==> config.mk <==
export PLATFORM = ihp-sg13g2
export DESIGN_NAME = booth2_mul_adder_arb
export DESIGN_NICKNAME = d
export VERILOG_FILES = /design/src/rtl/booth2_mul_pkg.sv /design/src/rtl/booth2_mul_rr_picker.sv /design/src/rtl/booth2_mul_adder_arb.sv
export SDC_FILE = /design/constraint.sdc
export NUM_CORES = 1
export LEC_CHECK = 0
export BUFFER_PORTS_ARGS = -buffer_cell sg13g2_buf_2
export CAP_MARGIN = 20
export CORE_UTILIZATION = 30
export DETAILED_ROUTE_END_ITERATION = 8
export PLACE_DENSITY_LB_ADDON = 0.25
export SETUP_SLACK_MARGIN = 0.02
export SYNTH_ARGS = -nofsm -noshare
export SYNTH_HDL_FRONTEND = slang
export SYNTH_SLANG_ARGS = --single-unit
==> constraint.sdc <==
create_clock -name clk -period 2.8 [get_ports clk]
set_input_delay 0.28 -clock clk [delete_from_list [all_inputs] [get_ports clk]]
set_output_delay 0.28 -clock clk [all_outputs]
set_load 0.005 [all_outputs]
==> src/rtl/booth2_mul_pkg.sv <==
// Shared definitions for the booth2 multiplier adder-sharing logic:
// default geometry of the shared adder and the in-flight tag record.
package booth2_mul_pkg;

    localparam int BASIC_ADDER_WD = 4;
    localparam int DEF_DATA_THR   = 32;
    localparam int DEF_REQ_NUM    = 3;
    localparam int DEF_ADD_LAT    = 1;
    localparam int DEF_ID_WD      = 3;

    // One in-flight add: whether the slot holds an add, and who owns it.
    typedef struct packed {
        logic                 valid;
        logic [DEF_ID_WD-1:0] id;
    } tag_t;

endpackage

==> src/rtl/booth2_mul_rr_picker.sv <==
// Combinational round-robin picker: starting at ptr and wrapping, selects
// the first active requester and returns a one-hot grant plus its index.
module booth2_mul_rr_picker #(
    parameter int REQ_NUM = 3,
    parameter int ID_WD   = 3
) (
    input  logic [REQ_NUM-1:0] req_val,
    input  logic [ID_WD-1:0]   ptr,
    output logic [REQ_NUM-1:0] gnt,
    output logic [ID_WD-1:0]   gnt_id,
    output logic               gnt_any
);

    int idx;

    // Scan requesters from ptr upward, keeping only the first hit.
    always_comb begin
        gnt     = '0;
        gnt_id  = '0;
        gnt_any = 1'b0;
        idx     = 0;
        for (int i = 0; i < REQ_NUM; i++) begin
            idx = (int'(ptr) + i) % REQ_NUM;
            if (!gnt_any && req_val[idx]) begin
                gnt[idx] = 1'b1;
                gnt_id   = ID_WD'(idx);
                gnt_any  = 1'b1;
            end
        end
    end

endmodule

==> src/rtl/booth2_mul_adder_arb.sv <==
// Round-robin scheduler sharing one registered adder between several
// booth2 requesters. Issues at most one add per cycle, carries the owner ID
// of each add through a tag delay line, and steers results back.
// Optional protocol checker: define BOOTH2_MUL_ADD_ARB_CHK_EN.
module booth2_mul_adder_arb
    import booth2_mul_pkg::*;
#(
    parameter int DATA_THR = DEF_DATA_THR,
    parameter int REQ_NUM  = DEF_REQ_NUM,
    parameter int ADD_LAT  = DEF_ADD_LAT,
    parameter int ID_WD    = DEF_ID_WD
) (
    input  logic                        clk,
    input  logic                        rst,
    input  logic [REQ_NUM-1:0]          req_val_i,
    input  logic [REQ_NUM*DATA_THR-1:0] req_a_i,
    input  logic [REQ_NUM*DATA_THR-1:0] req_b_i,
    output logic [REQ_NUM-1:0]          req_gnt_o,
    output logic                        add_val_o,
    output logic [DATA_THR-1:0]         add_a_o,
    output logic [DATA_THR-1:0]         add_b_o,
    input  logic                        add_val_i,
    input  logic [DATA_THR-1:0]         add_so_i,
    input  logic                        add_cout_i,
    output logic [REQ_NUM-1:0]          rsp_val_o,
    output logic [DATA_THR-1:0]         rsp_so_o,
    output logic                        rsp_cout_o,
    output logic                        busy_o,
    output logic                        err_o
);

    logic [ID_WD-1:0] ptr;
    logic [ID_WD-1:0] gnt_id;
    logic             gnt_any;
    logic [ID_WD-1:0] issue_id;
    tag_t             tag_q [ADD_LAT];
    tag_t             last_tag;

    booth2_mul_rr_picker #(
        .REQ_NUM (REQ_NUM),
        .ID_WD   (ID_WD)
    ) u_picker (
        .req_val (req_val_i),
        .ptr     (ptr),
        .gnt     (req_gnt_o),
        .gnt_id  (gnt_id),
        .gnt_any (gnt_any)
    );

    // Advance the round-robin pointer past the winner; hold when idle.
    always_ff @(posedge clk or posedge rst) begin
        if (rst) begin
            ptr <= '0;
        end else if (gnt_any) begin
            ptr <= (gnt_id == ID_WD'(REQ_NUM - 1)) ? '0 : gnt_id + ID_WD'(1);
        end
    end

    // Launch the winner's operands; operands hold when nothing is issued.
    always_ff @(posedge clk or posedge rst) begin
        if (rst) begin
            add_val_o <= 1'b0;
            add_a_o   <= '0;
            add_b_o   <= '0;
            issue_id  <= '0;
        end else begin
            add_val_o <= gnt_any;
            if (gnt_any) begin
                add_a_o  <= req_a_i[gnt_id*DATA_THR +: DATA_THR];
                add_b_o  <= req_b_i[gnt_id*DATA_THR +: DATA_THR];
                issue_id <= gnt_id;
            end
        end
    end

    // Delay the owner tag so the last stage lines up with the adder result.
    always_ff @(posedge clk or posedge rst) begin
        if (rst) begin
            for (int k = 0; k < ADD_LAT; k++) begin
                tag_q[k] <= '0;
            end
        end else begin
            tag_q[0].valid <= add_val_o;
            tag_q[0].id    <= DEF_ID_WD'(issue_id);
            for (int k = 1; k < ADD_LAT; k++) begin
                tag_q[k] <= tag_q[k-1];
            end
        end
    end

    assign last_tag   = tag_q[ADD_LAT-1];
    assign rsp_so_o   = add_so_i;
    assign rsp_cout_o = add_cout_i;

    // Steer a valid result to the requester recorded in the last tag stage.
    always_comb begin
        rsp_val_o = '0;
        for (int k = 0; k < REQ_NUM; k++) begin
            rsp_val_o[k] = add_val_i & last_tag.valid
                           & (last_tag.id == DEF_ID_WD'(k));
        end
    end

    // Busy while anything is being issued or still inside the adder.
    always_comb begin
        busy_o = add_val_o;
        for (int k = 0; k < ADD_LAT; k++) begin
            busy_o = busy_o | tag_q[k].valid;
        end
    end

`ifdef BOOTH2_MUL_ADD_ARB_CHK_EN
    logic err_q;

    // Sticky flag when the adder's valid disagrees with the tag line.
    always_ff @(posedge clk or posedge rst) begin
        if (rst) begin
            err_q <= 1'b0;
        end else if (add_val_i != last_tag.valid) begin
            err_q <= 1'b1;
        end
    end

    assign err_o = err_q;
`else
    assign err_o = 1'b0;
`endif

endmodule

Word-level counts from Yosys, hierarchy flattened:

Cells that the tools add are included.

* bits in read-only memories: 0
* input bits: 231
* RAM bits: 0
* output and inout port bits: 106
* latch bits: 0
* register bits: 75
* word-level logic and storage cells: 64
* memories kept: 0

* shift operators: 2
* multiply operators: 0
* bitwise gates (word level): 7
* magnitude comparators: 6
* reduce and logical (&&, ||, !) cells: 8
* multiplexer cells: 25
* equality and inequality tests: 3
* div/mod/pow operators: 3
* add/sub/neg operators: 3

Operators by type and width (number)
* $shiftx A96 B9 Y32: 2
* $ge A32 B1 Y1 const B: 3
* $lt A32 B4 Y1 const B: 3
* $mod A32 B3 Y32 const B: 2
* $mod A4 B3 Y32 const B: 1
* $mux W3: 7
* $mux W1: 12
* $bmux W1 S2: 3
* $demux W1 S2: 3
* $eq A3 B2 Y1 const B: 2
* $or A3 B3 Y3: 2
* $logic_and A1 B1 Y1: 5
* $add A3 B1 Y4 const B: 1
* $add A3 B2 Y4 const B: 1
* $and A1 B1 Y1: 4
* $add A3 B1 Y3 const B: 1
* $eq A3 B1 Y1 const B: 1
* $logic_not A3 Y1: 1
* $logic_not A1 Y1: 2
* $or A1 B1 Y1: 1

Longest topological paths before layout:

* depth in word-level cells: 13
* depth in mapped cells: 7
* gate-level depth less buffers: 4

By module:

From an unflattened synthesis, not the netlist that was laid out.

* cells, all modules: 523
* area, all modules: 8647.4 µm²

By module, submodules not included
* booth2_mul_adder_arb: times used 1, cells an instance 494, area an instance 8393.4 µm², sequential area each 3674.2 µm²
* booth2_mul_rr_picker: times used 1, cells an instance 29, area an instance 254.0 µm², sequential area each 0.0 µm²

Worst setup path after synthesis:

No wires, ideal clock.

* kind: input-to-output
* start point: in req_val_i[1]
* end point: out req_gnt_o[2]
* setup slack: 1717 ps
* path buffers: 3
* arrival time: 803 ps
* stages: 6
* cell sequence: buf_8 -> nand2b_2 -> a21o_1 -> buf_2 -> nand2_2 -> buf_4

* cells in the longest elaborated chain, start to end: 10
* elaborated cells on any way between the ends: 20
* classes of those cells: mux (14); bitwise (2); reduce/logical (4)

Ends and longest elaborated chain
* from (decl): RTL line booth2_mul_adder_arb.sv:15 `input logic [REQ_NUM-1:0] req_val_i,`
* $bmux W1 S2: RTL line booth2_mul_rr_picker.sv:24 `if (!gnt_any && req_val[idx]) begin`
* $mux W1 (implied by the code) (2 in series): RTL line booth2_mul_rr_picker.sv:24
* $mux W1: RTL line booth2_mul_rr_picker.sv:24
* $logic_not A1 Y1: RTL line booth2_mul_rr_picker.sv:24
* $logic_and A1 B1 Y1: RTL line booth2_mul_rr_picker.sv:24
* $mux W1: RTL line booth2_mul_rr_picker.sv:24
* $logic_not A1 Y1: RTL line booth2_mul_rr_picker.sv:24
* $logic_and A1 B1 Y1: RTL line booth2_mul_rr_picker.sv:24
* $mux W3 *: RTL line booth2_mul_rr_picker.sv:24
* to (decl): RTL line booth2_mul_adder_arb.sv:18 `output logic [REQ_NUM-1:0] req_gnt_o,`

Every way passes the cells marked *; elsewhere a longest branch is shown, timed or not. The select of a mux whose other input is x is not followed.

Final worst setup path:

* start point: reg ptr[0]
* end point: out req_gnt_o[0]

* cells in the longest elaborated chain, start to end: 11
* elaborated cells on any way between the ends: 40
* classes of those cells: add/sub (2); div (3); order compare (6); mux (20); bitwise (2); reduce/logical (7)

Ends and longest elaborated chain
* from (decl): RTL line booth2_mul_adder_arb.sv:32 `logic [ID_WD-1:0] ptr;`
* from (signal assigned): RTL line booth2_mul_adder_arb.sv:55 `ptr <= (gnt_id == ID_WD'(REQ_NUM - 1)) ? '0 : gnt_id + ID_WD'(1);`
* parallel branches: the longest is 10 deep, another holds $mod A32 B3 Y32
* $mux W3 *: RTL line booth2_mul_rr_picker.sv:24

Every way passes the cells marked *. The select of a mux whose other input is x is not followed.

==> results.md <==
- Status: finished with violations
- Failing checks: max-fanout violations
- Initial antenna violation count: 0
- CTS H-tree depth: 4
- Antenna diode count: 0
- Metal3 wire len: 12.9 mm
- Crit path max-delay cell type: a221oi_1
- Worst Setup SP: ptr[0]$_DFFE_PP0P_
- First-pass GRT wire length: 40.0 mm
- DRC violations left: 0
- RePlAce Congestion: 0.573
- Setup_tns: 0 ns
- Synth Flop Type: dfrbpq_1
- Share of the synthesized area in the top cell type: 39.4%
- Final Skew: 0.00610 ns
- Area leader, netlist: dfrbpq_1
- Most frequent cells in the layout: 271 x buf_2, 82 x inv_1, 73 x buf_1, 71 x dfrbpq_1, 52 x nor2_1
- Post-CTS resize count: 0
- Routed wl Metal4: 646 um
- DP Wirelength: 22.8 mm
- FF-to-FF path depth: 6
- Largest net degree at the start of global routing: 17
- Core Area: 29100 um2
- CTS buffer count: 17
- Reg2reg end: add_b_o[16]$_DFFE_PP0P_
- Setup CP Type: flop to output port
- Final Hold Fails: 0
- Die X-Extent: 207 um
- Routed WL: 27.4 mm
- Syn Nets: 835
- Critical path endpoint: req_gnt_o[0]
- Syn Area/Cell: 14.6 um2
- Crit start category: flop
- Worst Path Arrival: 1.61 ns
- Layout cell share with drive strength beyond 1: 35.4%
- PortBufs: 269
- Worst-path fanout max: 8
- Crit path largest cell delay: 0.52 ns
- CTS Root Cell: buf_8
- Metal2 WL: 13.9 mm
- Antenna Nets Post-Route: 0
- Pwr Density: 297 nW/um2
- Finished Core Util: 40.1%
- Clk Latency, worst-skew pair: 0.30 ns
- Critical Path Sink Type: output port
- Layout area overhead: 32.4%
- Post-CTS setup buffers: 0
- DR WL/cell: 30.8 um
- LEAKAGE: 1160 nW
- DR pass1 iterations: 4
- Hold crit path type: primary input to flop
- Slew headroom: 75.0%
- Syn Std Cell Area: 8840 um2
- Die ar.: 42700 um2
- RR Startpoint: ptr[0]$_DFFE_PP0P_
- Register-to-Register Setup Slack: 1.19 ns
- CTS Buffer Depth: 2
- Hold Buf Count CTS: 0
- # IOs: 337
- Worst-path clk slew: 0.03 ns
- Initial cell density of the core: 30.3%
- Peak VDD IR: 0.00307 V
- Final count of negative-setup-slack endpoints: 0
- Via Count: 5159
- Mean number of vias per cell: 5.80
- Slew Limit Fails: 0
- Synth cell types: 30
- Max-cap viol count: 0
- Die height: 207 um
- CTS tree: done
- Post-synthesis sequential area ratio: 39.4%
- Actual slew at the worst max-slew pin: 0.626 ns
- Fin nets: 1114
- Num rows: 45
- Most common cell after layout, fill and taps aside: buf_2
- Tapcells: 0
- Critical Path RT: 2.52 ns
- RSZ-0062 raised after global routing: no
- YS warnings: 1
- Clock Sinks: 71
- Gr ovfl total: 0
- Final period util: 67.6%
- Cells after synthesis: 604
- Max-fanout violation count: 1
- Vias in the first global route: 5613
- Min Tclk post-route: 1.89 ns
- Total Routing Usage GR: 8.41%
- Main area contributors after synthesis: dfrbpq_1 39%, a221oi_1 7.4%, a22oi_1 5.2%
- Drt initial violations: 284
- Seq cells post-synth: 71
- Crit path cell chain: xor2_1 -> a221oi_1 -> buf_1 -> buf_2
- Fmax: 528 MHz
-- how the worst min path moves through the flow --
stage	from	to	cells after the start
4_1_cts	req_a_i[88]	add_a_o[24]$_DFFE_PP0P_	3
2_1_floorplan	issue_id[1]$_DFFE_PP0P_	last_tag[1]$_DFF_PP0_	0
3_5_place_dp	add_val_o$_DFF_PP0_	last_tag[3]$_DFF_PP0_	0
6_report	req_a_i[80]	add_a_o[16]$_DFFE_PP0P_	3
5_1_grt	req_a_i[71]	add_a_o[7]$_DFFE_PP0P_	3
3_3_place_gp	add_val_o$_DFF_PP0_	last_tag[3]$_DFF_PP0_	0
-- per-stage QoR --
step                      std cells  hold slack [ns]  setup WS [ns]  instance area, um2  power [mW]
after floorplan                 604            0.193           1.07                8840        1.97
after global placement          864            0.211           1.02               10900        2.26
after detailed placement        864            0.213           1.05               10900        2.26
after CTS                       890            0.132          0.873               11700        3.51
after global routing            890            0.114          0.752               11700        3.63
final                           890            0.154          0.906               11700        3.47
-- cells by family (layout without fill, tap and decap cells) --
kind of cell              count (synthesis)  count (layout)  share of synthesized area, %
AOI/OAI and AO/OA                       156             156                          20.9
buffers and inverters                   158             444                          15.1
and+or+nand+nor                         217             217                          24.4
DFF                                      71              71                          39.4
xor gates and xnor gates                  1               1                         0.164
other                                     1               1                        0.0821
-- metal layers --
metal | up-vias | share of wire (%) | track usage [%]
Metal1 | 2671 | - | -
Metal2 | 2390 | 51 | 19.8
Metal3 | 98 | 47 | 14.2
Metal4 | 0 | 2.4 | 0.167
Metal5 | - | 0 | 0
-- cell usage after synthesis (17+ instances only) --
cell,count
a21o_1,30
a21oi_1,23
dfrbpq_1,71
nor2_1,52
and2_1,42
nor2b_1,44
a221oi_1,45
a22oi_1,42
nor3_1,17
nor4_2,18
inv_1,73
buf_1,51
-- area by class of cell --
class | instances | area (um2)
fill | 1901 | 17400
multi-input combinational | 374 | 4020
sequential | 71 | 3480
timing repair buffer | 344 | 2990
clock buffer | 17 | 749
inverter | 74 | 408
clock inverter | 9 | 49.0
tie | 1 | 7.26
-- critical path: cells and delay by family (launching register included) --
kind,cells,cell delay [ns]
AO/OA/AOI/OAI,1,0.52
XOR/XNOR,1,0.12
buffers and inverters,2,0.40
flip-flops,1,0.28
-- registers in the layout, summed over array words and instances, names as in the netlist --
name and cells:
issue_id 2, add_val_o 1, add_a_o 32, add_b_o 32
ptr 1, last_tag 3
-- report_power, final --
part           switching, mW  internal, mW  total [mW]
clock network          0.367         0.864        1.23
logic                  0.307         0.325       0.631
registers             0.0579          1.55        1.61
total                  0.731          2.74        3.47
No activity file was read; power rests on OpenSTA's default activity.
